## config.mk

```make
export PLATFORM = ihp-sg13g2
export DESIGN_NAME = go_counter
export DESIGN_NICKNAME = d
export VERILOG_FILES = /design/src/rtl/go_counter.sv
export SDC_FILE = /design/constraint.sdc
export NUM_CORES = 1
export LEC_CHECK = 0
export ABC_CLOCK_PERIOD_IN_PS = 2770
export BUFFER_PORTS_ARGS = -buffer_cell sg13g2_buf_2
export CAP_MARGIN = 20
export CORE_AREA = 20 20 140 107
export DETAILED_ROUTE_END_ITERATION = 7
export DIE_AREA = 0 0 160 127
export GPL_TIMING_DRIVEN = 0
export SYNTH_ARGS = -nofsm -noshare
export SYNTH_HDL_FRONTEND = slang
export SYNTH_SLANG_ARGS = --single-unit
```

## constraint.sdc

```tcl
create_clock -name clk -period 2.77 [get_ports clk]
set_input_delay 0.1385 -clock clk [delete_from_list [all_inputs] [get_ports clk]]
set_output_delay 0.1385 -clock clk [all_outputs]
set_load 0.02 [all_outputs]
```

## src/rtl/go_counter.sv

```systemverilog
// Start/stop step counter with an internal prescaler, up/down and one-shot/loop modes,
// hold, abort, busy flag and a one-cycle done pulse on each arrival at the terminal value.
module go_counter #(
    parameter int WIDTH     = 4,
    parameter int MAX_COUNT = 15,
    parameter int TICK_DIV  = 1500000,
    parameter int DIV_WIDTH = 24
) (
    input  logic             clk,
    input  logic             rst,
    input  logic             go,
    input  logic             stop,
    input  logic             hold,
    input  logic             mode_down,
    input  logic             mode_loop,
    output logic [WIDTH-1:0] count,
    output logic             busy,
    output logic             done
);

    typedef enum logic [1:0] {
        IDLE = 2'd0,
        RUN  = 2'd1,
        HOLD = 2'd2
    } state_t;

    localparam logic [WIDTH-1:0]     LP_MAX      = WIDTH'(MAX_COUNT);
    localparam logic [DIV_WIDTH-1:0] LP_DIV_LAST = DIV_WIDTH'(TICK_DIV - 1);

    state_t               r_state;
    logic [WIDTH-1:0]     r_count;
    logic [DIV_WIDTH-1:0] r_presc;
    logic                 r_down;
    logic                 r_loop;
    logic                 r_done;

    state_t               w_nextState;
    logic [WIDTH-1:0]     w_nextCount;
    logic [DIV_WIDTH-1:0] w_nextPresc;
    logic                 w_nextDown;
    logic                 w_nextLoop;
    logic                 w_nextDone;
    logic [WIDTH-1:0]     w_start;
    logic [WIDTH-1:0]     w_term;
    logic [WIDTH-1:0]     w_stepped;

    assign w_start = r_down ? LP_MAX : '0;
    assign w_term  = r_down ? '0 : LP_MAX;

    // Leaving HOLD with hold low behaves exactly like a RUN cycle, so each held cycle costs one cycle.
    always_comb begin
        w_nextState = r_state;
        w_nextCount = r_count;
        w_nextPresc = r_presc;
        w_nextDown  = r_down;
        w_nextLoop  = r_loop;
        w_nextDone  = 1'b0;
        w_stepped   = r_count;

        case (r_state)
            IDLE: begin
                if (go && !stop) begin
                    w_nextState = RUN;
                    w_nextDown  = mode_down;
                    w_nextLoop  = mode_loop;
                    w_nextCount = mode_down ? LP_MAX : '0;
                    w_nextPresc = '0;
                end
            end
            RUN, HOLD: begin
                if (stop) begin
                    w_nextState = IDLE;
                end else if (hold) begin
                    w_nextState = HOLD;
                end else begin
                    w_nextState = RUN;
                    if (r_presc == LP_DIV_LAST) begin
                        w_nextPresc = '0;
                        if (r_count == w_term) begin
                            w_nextCount = w_start;
                        end else begin
                            w_stepped   = r_down ? (r_count - 1'b1) : (r_count + 1'b1);
                            w_nextCount = w_stepped;
                            if (w_stepped == w_term) begin
                                w_nextDone = 1'b1;
                                if (!r_loop) begin
                                    w_nextState = IDLE;
                                end
                            end
                        end
                    end else begin
                        w_nextPresc = r_presc + 1'b1;
                    end
                end
            end
            default: begin
                w_nextState = IDLE;
            end
        endcase
    end

    always_ff @(posedge clk) begin
        if (rst) begin
            r_state <= IDLE;
            r_count <= '0;
            r_presc <= '0;
            r_down  <= 1'b0;
            r_loop  <= 1'b0;
            r_done  <= 1'b0;
        end else begin
            r_state <= w_nextState;
            r_count <= w_nextCount;
            r_presc <= w_nextPresc;
            r_down  <= w_nextDown;
            r_loop  <= w_nextLoop;
            r_done  <= w_nextDone;
        end
    end

    assign count = r_count;
    assign busy  = (r_state != IDLE);
    assign done  = r_done;

endmodule

```

### Yosys cells after proc, flatten, opt, wreduce, memory -nomap -nowiden

Cells that the tools add are included.

* $lt $le $gt $ge: 0
* mux-type cells: 24
* shift operators: 0
* reduce and logical (&&, ||, !) cells: 10
* multiply operators: 0
* bitwise gates (word level): 2
* equality and inequality tests: 9
* add/sub/neg operators: 3
* divide/modulo/power cells: 0

Operators with widths (count)
* two-way mux 24 bit: 4
* one-hot mux 24 bit (2 select lines): 1
* two-way mux 4 bit: 9
* adder 24 x 1 -> 24 bit (second input constant): 1
* == test 24 x 21 -> 1 bit (second input constant): 1
* == test 4 bit: 2
* inequality test 2 bit (second input constant): 4
* one-hot mux 4 bit (2 select lines): 1
* two-way mux 2 bit: 3
* OR reduction 6 bit: 1
* two-way mux 1 bit: 5
* AND reduction 5 bit: 1
* adder 4 x 1 -> 4 bit (second input constant): 1
* one-hot mux 2 bit (2 select lines): 1
* AND reduction 4 bit: 1
* nonzero test 2 bit: 2
* subtractor 4 x 1 -> 4 bit (second input constant): 1
* == test 2 x 1 -> 1 bit (second input constant): 1
* == test 2 bit (second input constant): 1
* logical NOT 2 bit: 1
* NOT 1 bit: 2
* AND reduction 2 bit: 1
* OR reduction 2 bit: 1
* logical AND 1 bit: 1
* logical NOT 1 bit: 1

* ROM bits: 0
* memories: 0
* logic and storage cells: 54
* bits in writable memories: 0
* flip-flop bits (word level): 33
* latch bits: 0
* bits of input ports: 7
* output and inout bits: 6

### Logic depth before layout (Yosys ltp)

Gate-level depths: netlist of run 1.

* depth after elaboration: 9
* mapped depth: 8
* gate-level depth less buffers: 6

### Least setup slack after synthesis of run 1

Ideal clock, no wire load.

* path kind: register to register
* start point: reg r_presc[4]
* end point: reg r_presc[22]
* cell stages (with the launch flop): 7
* path buffers: 0
* data required time: 2651 ps
* clock period less this slack: 1218 ps
* data arrival time: 1099 ps
* setup slack: 1552 ps
* library setup time: 119 ps
* cell sequence: dfrbpq_1 nand4_1 nor4_2 nand4_1 nor4_2 nor3_1 a21o_1

* cells in the longest elaborated chain, start to end: 5
* elaborated cells between the ends (all ways): 6
* classes of those cells: add/sub (1); eq/ne (1); mux (4)

RTL lines
* from (decl): RTL line 32 `logic [DIV_WIDTH-1:0] r_presc;`
* from (signal assigned): RTL line 113 `r_presc <= w_nextPresc;`
* adder 24 x 1 -> 24 bit or == test 24 x 21 -> 1 bit (tied branches): RTL line 92, 77
* two-way mux 24 bit (*): RTL line 77 `if (r_presc == LP_DIV_LAST) begin`
* two-way mux 24 bit (*): RTL line 73 `end else if (hold) begin`
* two-way mux 24 bit (*): RTL line 71 `if (stop) begin`
* one-hot mux 24 bit (2 select lines) (*): RTL line 60 `case (r_state)`

Every way passes the cells marked *; elsewhere a longest branch is shown, timed or not. The select of a mux whose other input is x is not followed.
A chain may end at the register's enable or synchronous reset.

### Final worst setup path of run 1

Ends and elaborated chain as after synthesis.

==> summary.txt, run 1 <==
CP Cell Sequence: nand4_1, nor4_2, nand4_1, nor4_2, nor3_1, a21o_1
final RePlAce weighted congestion: 0.4531
XOR/XNOR share of the synthesized area: 0.08013
cell row count: 22
Leakage: 0.3804 µW
register bit count reported by yosys: 33
buffers added on ports: 12
Avg WL per Cell: 20.94 µm
floorplan die area: 20320 µm²
number of top-level pins: 13
core area: 9939 µm²
average via count per standard cell: 5.650
most area-consuming cells after synthesis: dfrbpq_1 (47%), nor2_1 (7.4%), xnor2_1 (4.2%), nand4_1 (3.8%), xor2_1 (3.8%)
post-synthesis area per instance: 15.93 µm²
Synth Instances: 216
Top Family by Delay on Critical Path: simple AND/OR/NAND/NOR gates
worst max-slew margin expressed relative to the limit: 0.8501
grt total ovfl: 0
post-CTS resize count: 0
Die Span Y: 127 µm
hold-fix buffers at CTS: 0
CTS Sinks: 33
path category of the worst min-delay check: in -> reg
count of distinct cell types in the synthesized netlist: 32
cell with the most instances after synthesis: nor2_1
count of inserted tapcells: 0
Inserted Diodes: 0
multiplexer area fraction after synthesis: 0.01054
initial core utilization: 0.3463
cell chosen for the clock root: buf_4
post-synth design cell area: 3442 µm²
Worst Path Required: 2880 ps
Detail Placement HPWL: 4474 µm
Critical Path Start Type: flip-flop
pins over their fanout limit: 0
CP Max Fanout: 7
Setup WS post-layout: 1292 ps
flop-to-flop setup slack: 1290 ps
transition time at the pin with the least slew margin: 375.9 ps
fmax: 676.4 MHz
Final period util: 0.5337
Max Root-Sink Buffers: 2
GRT Util Overall: 0.04211
total via count in the routed design: 1582
slowest cell delay on critical path: 330 ps
startpoint of the tightest hold check path: mode_loop
Finish-stage setup viols: 0
area leader, netlist: dfrbpq_1
worst clock skew on the final layout: 4.707 ps
clock tree from TritonCTS: built
routed wire length on Metal3: 2897 µm
layout-stage area growth over the synthesis result: 15.66%
sequential share of the synthesized area: 0.4697
Detail Route Antenna Nets: 0
fraction of layout cells with a size suffix above 1: 0.1214
post-synthesis compound-gate area fraction: 0.08747
most frequently used flop master after synthesis: dfrbpq_1
leading post-synthesis cells by instance count: nor2_1 (35), dfrbpq_1 (33), o21ai_1 (13)
number of antenna violations at the first check in global routing: 0
maximum capacitance violations: 0
number of H-tree levels: 3
Peak supply drop: 3.559 mV
Pins Over Slew Limit: 0
Worst-path clk slew: 40 ps
largest net degree at the start of global routing: 9
Post CTS Setup Buffer Count: 0
r2r startpoint: r_presc[4]
routed length on Metal2: 2902 µm
Setup CP Type: reg -> reg
via count of the first global-routing pass: 1627
Final Critical Period: 1478 ps
worst hold margin: 83.84 ps
RSZ-0062 raised after global routing: false
Initial DRT Pass Iterations: 4
area share of the leading cell type in the synthesized netlist: 0.4697
data arrival at the endpoint of the critical path: 1590 ps
DRC violation count after routing: 0
top layer used by detailed routing: Metal4
total power after layout: 958.1 µW
routed wire length: 5862 µm
run status: finished, final reports clean
endpoint class of the critical path: flip-flop
Crit-path slowest cell: nor4_2
total power divided by cell area: 240.7 nW/µm²
first-pass GRT wire length: 9540 µm
latest clock arrival within the worst-skew pair: 220 ps
Setup TNS: 0 ps
critical path launch point: r_presc[4]
count of buffer and inverter cells on the critical path: 0
Yosys warnings: 1
largest family of logic cells by synthesized area: simple AND/OR/NAND/NOR gates
number of clock buffers inserted by TritonCTS: 9
1st-iter DRT viols: 53
wire length on Metal4: 63 µm
total number of nets in the final design: 282
horizontal extent of the die: 160 µm
Simple-Gate Fraction of Synth Area: 0.3242
hold violation total from the final report: 0
worst slack after detailed placement: 1312 ps
==> cells in the final DEF, fill, tap and decap left out, types with 3 or more instances in the layout <==
cell	count
a21oi_1	11
a22oi_1	4
and4_1	3
buf_1	9
buf_2	12
buf_4	10
dfrbpq_1	33
inv_1	14
nand2_1	12
nand2b_1	6
nand3_1	8
nand4_1	12
nor2_1	35
nor2b_1	9
nor3_1	9
nor4_2	4
o21ai_1	13
or2_1	3
or3_1	3
tiehi	33
xnor2_1	10
xor2_1	9
==> registers in the layout, indices dropped and copies added, names as in the netlist <==
signal	count
r_presc	24
count	4
r_down	1
done	1
r_state	2
r_loop	1
==> stage by stage <==
stage	cells	utilization	instance area, µm²
finish	280	0.4005	3981
global route	280	0.4005	3981
CTS	280	0.4005	3981
detailed placement	264	0.3835	3812
global placement	260	0.3806	3783
floorplan	248	-	3674
==> cell families (layout without fill, tap and decap cells) <==
family          Yosys count  in the layout
other cells               1             33
flops                    33             33
mux                       2              2
simple gates            117            117
buf+inv                  13             45
compound gates           31             31
xor+xnor                 19             19
==> area by class of cell <==
cell class / count / area [µm²]
plain buffers: 6 / 50.80
clock buffers: 9 / 130.6
clock inverters: 7 / 38.10
fillers: 642 / 5958
inverters: 7 / 38.10
multi-input cells: 169 / 1729
flip-flops and latches: 33 / 1617
tie cells: 33 / 239.5
repair buffers: 16 / 137.9
==> worst reg2reg max path, delay by kind of cell (launching register included) <==
kind             cells  stage delay, ps
AO/OA/AOI/OAI        1             100
AND/OR/NAND/NOR      5            1010
flip-flops           1             250
==> path summary, 6_finish.rpt <==
path,endpoint,cells past startpoint
max,r_presc[22],6
min,r_loop,3
max reg2reg,r_presc[22],6
min reg2reg,r_loop,2
==> where the power goes <==
group	internal (µW)	switching, µW
clock network	126	120
logic	20.2	36.0
registers	651	3.80
==> routing by layer <==
metal	vias up	GRT usage
Metal3	15	0.07567
Metal1	864	-
Metal2	703	0.09511
Metal5	-	0
Metal4	0	0
No activity file was read; power rests on OpenSTA's default activity.
==> run 2: changes to the inputs <==
--- a/config.mk
+++ b/config.mk
@@ -5,12 +5,13 @@
 export SDC_FILE = /design/constraint.sdc
 export NUM_CORES = 1
 export LEC_CHECK = 0
-export ABC_CLOCK_PERIOD_IN_PS = 2770
+export ABC_AREA = 1
+export ABC_CLOCK_PERIOD_IN_PS = 1500
 export BUFFER_PORTS_ARGS = -buffer_cell sg13g2_buf_2
 export CAP_MARGIN = 20
-export CORE_AREA = 20 20 140 107
+export CORE_AREA = 20 20 139 106
 export DETAILED_ROUTE_END_ITERATION = 7
-export DIE_AREA = 0 0 160 127
+export DIE_AREA = 0 0 159 126
 export GPL_TIMING_DRIVEN = 0
 export SYNTH_ARGS = -nofsm -noshare
 export SYNTH_HDL_FRONTEND = slang
==> constraint.sdc (replaced) <==
create_clock -name clk -period 1.5 [get_ports clk]
set_input_delay 0.075 -clock clk [delete_from_list [all_inputs] [get_ports clk]]
set_output_delay 0.075 -clock clk [all_outputs]
set_load 0.02 [all_outputs]
==> run 2 against run 1 <==
  * Flip-flop and latch count is the same
  * Wire length grew 1.6%
  * Via count grew 8.7%
  * Critical path type unchanged
==> summary.txt, run 2 <==
number of flip-flops in the largest register: 24
register bit count reported by yosys: 33
horizontal extent of the die: 159 µm
Max Root-Sink Buffers: 2
placed insts: 288
core area: 9859 µm²
leading post-synthesis cells by instance count: inv_1 (38), nor2_1 (36), dfrbpq_1 (33)
Worst Path Required: 1590 ps
fmax: 723.0 MHz
total via count in the routed design: 1719
Top reg by flops: r_presc
number of antenna violations at the first check in global routing: 0
transition time at the pin with the least slew margin: 262.9 ps
Crit-path slowest cell: nand4_1
count of distinct cell types in the synthesized netlist: 24
run status: finished, final reports clean
fraction of layout cells with a size suffix above 1: 0.1350
CP Cell Sequence: nand4_1, nor3_2, nand4_1, buf_1, nor3_2, nor2_1, nor3_1
Avg WL per Cell: 18.27 µm
Critical Path Start Type: flip-flop
Final Critical Period: 1383 ps
Initial DRT Pass Iterations: 4
slowest cell delay on critical path: 270 ps
Finish-stage setup viols: 0
maximum capacitance violations: 0
Pins Over Slew Limit: 0
via count of the first global-routing pass: 1716
count of inserted tapcells: 0
worst max-slew margin expressed relative to the limit: 0.8951
path category of the worst min-delay check: in -> reg
cell chosen for the clock root: buf_4
Worst-path clk slew: 40 ps
Setup CP Type: reg -> reg
Final Core Density: 0.4201
Yosys warnings: 1
cell row count: 22
CP Max Fanout: 5
total number of nets in the final design: 328
total power divided by cell area: 448.4 nW/µm²
initial core utilization: 0.3408
DRC violation count after routing: 0
hold violation total from the final report: 0
CTS Sinks: 33
Detail Placement HPWL: 4491 µm
worst hold margin: 17.51 ps
post-synthesis area per instance: 13.94 µm²
area share of the leading cell type in the synthesized netlist: 0.4811
latest clock arrival within the worst-skew pair: 230 ps
Peak supply drop: 3.632 mV
Inserted Diodes: 0
Detail Route Antenna Nets: 0
pins over their fanout limit: 0
average via count per standard cell: 5.273
count of buffer and inverter cells on the critical path: 1
data arrival at the endpoint of the critical path: 1480 ps
Final period util: 0.9221
most frequent cells in the layout: inv_1 (44), nor2_1 (34), dfrbpq_1 (33), tiehi (33), nand2_1 (26)
Top Family by Delay on Critical Path: simple AND/OR/NAND/NOR gates
1st-iter DRT viols: 107
Leakage: 0.3684 µW
GRT Util Overall: 0.04372
floorplan die area: 20030 µm²
endpoint class of the critical path: flip-flop
sequential share of the synthesized area: 0.4811
final RePlAce weighted congestion: 0.4607
number of clock buffers inserted by TritonCTS: 9
filler instances: 620
Synth Instances: 241
most common cell after layout, fill and taps aside: inv_1
number of H-tree levels: 3
routed wire length: 5955 µm
first-pass GRT wire length: 9770 µm
most frequently used flop master after synthesis: dfrbpq_1
number of top-level pins: 13
largest net degree at the start of global routing: 9
grt total ovfl: 0
area leader, netlist: dfrbpq_1
worst clock skew on the final layout: 3.687 ps
most area-consuming cells after synthesis: dfrbpq_1 (48%), nor2_1 (7.8%), inv_1 (6.2%), nand2_1 (5.8%), nor3_1 (5.7%)
post-synth design cell area: 3360 µm²
cell with the most instances after synthesis: inv_1
Die Span Y: 126 µm
buffers added on ports: 12
total power after layout: 1857 µW
final cell count without fillers: 326
clock tree from TritonCTS: built
layout-stage area growth over the synthesis result: 23.27%
==> run 2: changes by cell type after synthesis, sizes merged, moves of 5 or more <==
| cell | change |
|---|---|
| inv | +32 |
| nand3 | +5 |
| nor3 | +14 |
| xnor2 | -6 |
| nand2b | -7 |
| xor2 | -6 |
| nand4 | -9 |
| nand2 | +15 |
==> run 2: path summary, 6_finish.rpt <==
kind	from	end	slack, ps	cells after the start
max	r_presc[6]	r_presc[21]	120	7
min	mode_down	r_down	20	3
max reg2reg	r_presc[6]	r_presc[21]	120	7
min reg2reg	r_presc[20]	r_presc[20]	300	2
==> run 2: what timing repair did <==
action,in CTS,in global routing
hold buffers,0,3
setup buffers,4,15
hold endpoints to repair,0,2
gates resized for setup,0,10
setup endpoints to repair,24,20
pin swaps,4,8
==> run 2: routing by layer <==
metal   GRT usage  routed length, µm  vias up
Metal5          0                  0        -
Metal4          0                167        0
Metal3    0.07766               2839       39
Metal2    0.09981               2948      744
Metal1          -                  -      936
==> run 2: tightest hold or removal path: stages <==
cell and delay (ps):
buf_2 60, inv_1 30, a21oi_1 50
==> run 2: through the flow <==
step	setup TNS, ps	cell area [µm²]	setup slack (ps)
5_1_grt	-7.474	4142	-7.474
3_5_place_dp	-3442	3723	-291.3
2_1_floorplan	0	3593	276.4
4_1_cts	0	3937	15.97
3_3_place_gp	-1029	3701	-139.4
6_report	0	4142	116.9
==> run 2: final cells by class <==
type	instances	area (µm²)	area share
multi-input cells	166	1535	0.3706
clock inverters	7	38.10	0.009198
clock buffers	9	130.6	0.03154
repair buffers	37	342.9	0.08279
tie cells	33	239.5	0.05782
flip-flops and latches	33	1617	0.3903
inverters	39	215.9	0.05212
plain buffers	2	23.59	0.005694
==> run 2: cells by family after synthesis <==
family                 count (synthesis)  synth area share
AND/OR/NAND/NOR                      126            0.3229
buffers and inverters                 41           0.07074
AO/OA/AOI/OAI                         33           0.09286
flip-flops                            33            0.4811
XOR/XNOR                               7           0.03024
other                                  1          0.002160
==> run 2: report_power, final <==
group / switching [µW] / total (µW) / internal, µW
clock network: 216 / 450 / 233
logic: 112 / 184 / 72.0
registers: 12.4 / 1220 / 1210
==> run 3: changes to the inputs <==
--- a/config.mk
+++ b/config.mk
@@ -6,12 +6,12 @@
 export NUM_CORES = 1
 export LEC_CHECK = 0
 export ABC_AREA = 1
-export ABC_CLOCK_PERIOD_IN_PS = 1500
+export ABC_CLOCK_PERIOD_IN_PS = 1300
 export BUFFER_PORTS_ARGS = -buffer_cell sg13g2_buf_2
 export CAP_MARGIN = 20
-export CORE_AREA = 20 20 139 106
+export CORE_AREA = 20 20 132 102
 export DETAILED_ROUTE_END_ITERATION = 7
-export DIE_AREA = 0 0 159 126
+export DIE_AREA = 0 0 152 122
 export GPL_TIMING_DRIVEN = 0
 export SYNTH_ARGS = -nofsm -noshare
 export SYNTH_HDL_FRONTEND = slang
==> constraint.sdc (replaced) <==
create_clock -name clk -period 1.3 [get_ports clk]
set_input_delay 0.065 -clock clk [delete_from_list [all_inputs] [get_ports clk]]
set_output_delay 0.065 -clock clk [all_outputs]
set_load 0.02 [all_outputs]
==> run 3 against run 2 <==
  * The flow now finishes with violations (negative setup slack)
  * Final area grew 7.4%
  * Setup slack worse by 230 ps
  * Clock-buffer cell count stayed put
  * Sequential power rose by 16%
  * Flip-flop and latch count did not move
  * Sequential share of layout area down 2.2 points
  * Via count rose by 6.2%
  * Combinational power up 42%
  * Worst hold slack lost 6.5 ps
  * Critical endpoint is now done
  * Largest cell class unchanged
  * Largest power group unchanged
==> summary.txt, run 3 (synthesized netlist as in run 2, its figures left out) <==
latest clock arrival within the worst-skew pair: 230 ps
number of top-level pins: 13
flop-to-flop setup slack: -110 ps
endpoint class of the critical path: flip-flop
run status: complete, but fails checks
violated checks: negative setup slack
pins over their fanout limit: 0
Setup WS post-layout: -112.7 ps
r2r worst-path depth: 12
path category of the worst min-delay check: in -> reg
Setup CP Type: reg -> reg
1st-iter DRT viols: 82
number of antenna violations at the first check in global routing: 0
Avg WL per Cell: 19.85 µm
hold violation total from the final report: 0
via count of the first global-routing pass: 1813
final RePlAce weighted congestion: 0.5044
startpoint of the tightest hold check path: mode_down
final cell count without fillers: 352
dominant cell type by count on the critical path: buf_1
most common cell after layout, fill and taps aside: buf_1
DRC violation count after routing: 0
transition time at the pin with the least slew margin: 230.8 ps
most frequent cells in the layout: buf_1 (44), inv_1 (40), nor2_1 (33), tiehi (33), dfrbpq_1 (22)
initial core utilization: 0.3974
data arrival at the endpoint of the critical path: 1520 ps
Top Family by Delay on Critical Path: buffers and inverters
cell row count: 20
worst clock skew on the final layout: 7.770 ps
Top reg by flops: r_presc
internal power consumption: 1780 µW
fraction of layout cells with a size suffix above 1: 0.1960
Max Root-Sink Buffers: 2
number of H-tree levels: 3
fmax: 707.9 MHz
combinational cell fraction of total power: 0.119
CTS Sinks: 33
Leakage: 0.2611 µW
Crit-path slowest cell: dfrbpq_2
slowest cell delay on critical path: 200 ps
buffers added on ports: 12
routed wire length: 6987 µm
Peak supply drop: 5.643 mV
Worst R2R End: done
Critical Path Start Type: flip-flop
total power divided by cell area: 495.5 nW/µm²
RSZ-0062 raised after global routing: true
total number of nets in the final design: 354
number of flip-flops in the largest register: 24
worst max-slew margin expressed relative to the limit: 0.9080
Clock power frac: 0.238
Detail Route Antenna Nets: 0
count of buffer and inverter cells on the critical path: 8
switching power total: 424.2 µW
Sequential Power Share: 0.643
Finish-stage setup viols: 3
count of inserted tapcells: 0
Final period util: 1.087
layout-stage area growth over the synthesis result: 32.40%
first-pass GRT wire length: 10710 µm
Initial DRT Pass Iterations: 4
grt total ovfl: 0
total via count in the routed design: 1825
Worst Path Required: 1410 ps
CP Max Fanout: 8
Final Critical Period: 1413 ps
average via count per standard cell: 5.185
core area: 8455 µm²
Pins Over Slew Limit: 0
number of clock buffers inserted by TritonCTS: 9
Worst-path clk slew: 40 ps
Inserted Diodes: 0
CP Cell Sequence: buf_8, xor2_1, buf_1, buf_1, buf_1, buf_1, buf_1, buf_1, buf_1, nand4_1, nand3_1, nor3_2
Die Span Y: 122 µm
GRT Util Overall: 0.05302
clock tree from TritonCTS: built
horizontal extent of the die: 152 µm
Detail Placement HPWL: 4477 µm
depth of the worst hold-timing path: 3
hold worst-path end: r_down
switching fraction of total power: 0.1924
largest net degree at the start of global routing: 9
r2r startpoint: r_down
placed insts: 288
maximum capacitance violations: 0
floorplan die area: 18540 µm²
cell chosen for the clock root: buf_4
Setup TNS: -142.5 ps
run 3: changes by cell type in the layout (fill, tap and decap cells not counted), moves of 2 or more:
cell | previous run | this run
dfrbpq_2 | 0 | 11
dfrbpq_1 | 33 | 22
inv_2 | 2 | 6
inv_1 | 44 | 40
nand2_2 | 3 | 9
buf_4 | 11 | 9
buf_8 | 1 | 3
nand2_1 | 26 | 20
buf_1 | 19 | 44
run 3: metrics by stage:
stage / hold WS (ps) / cell area (µm²) / power [µW] / setup slack [ps] / util
after floorplan: 120.8 / 3593 / 1546 / 76.36 / -
after global placement: 231.2 / 3701 / 1598 / -292.2 / 0.4378
after detailed placement: 234.3 / 3723 / 1603 / -472.5 / 0.4403
after CTS: 9.846 / 4242 / 2188 / -14.14 / 0.5017
after global routing: 8.594 / 4449 / 2292 / -147.5 / 0.5262
final: 10.98 / 4449 / 2204 / -112.7 / 0.5262
run 3: how the worst max path moves through the flow:
| stage | startpoint | endpoint | slack (ps) | depth (start not counted) |
|---|---|---|---|---|
| final | r_down | done | -110 | 12 |
| after global routing | r_presc[0] | r_presc[23] | -150 | 9 |
| after CTS | r_presc[8] | r_presc[18] | -10 | 11 |
| after detailed placement | r_state[1] | r_presc[20] | -470 | 10 |
| after global placement | r_state[0] | r_presc[20] | -290 | 9 |
| after floorplan | r_state[1] | r_presc[13] | 80 | 10 |
run 3: metal layers:
layer   wire, µm  part of all wire  up-vias  global-route usage
Metal1         -                 -      995                   -
Metal2      3390              0.49      805              0.1179
Metal3      3400              0.49       25             0.09673
Metal4       196             0.028        0                   0
Metal5         0                 0        -                   0
run 3: layout make-up:
type                       instances  area [µm²]
clock inverter                     7       38.10
fill                             528        4006
timing repair buffer              64       587.9
tie                               33       239.5
multi-input combinational        166        1569
sequential                        33        1637
buffer                             1       23.59
inverter                          39       223.2
clock buffer                       9       130.6
run 3: repair_timing:
action,CTS,global route
gates resized for setup,17,24
hold endpoints to repair,2,0
hold buffers,3,0
pin swaps,14,25
setup buffers,29,20
endpoints found under the setup margin,29,28
run 3: worst reg2reg max path, delay by kind of cell, from the launching register on:
| family | cells | stage delay, ps |
|---|---|---|
| xor+xnor | 1 | 140 |
| simple gates | 3 | 300 |
| flops | 1 | 200 |
| buf+inv | 8 | 660 |
run 3: power by group through the flow:
stage               Clock, µW  Combinational (µW)  Sequential [µW]
floorplan                   0                 114             1430
global placement            0                 170             1430
detailed placement          0                 174             1430
CTS                       542                 233             1410
global route              588                 287             1420
finish                    525                 262             1420
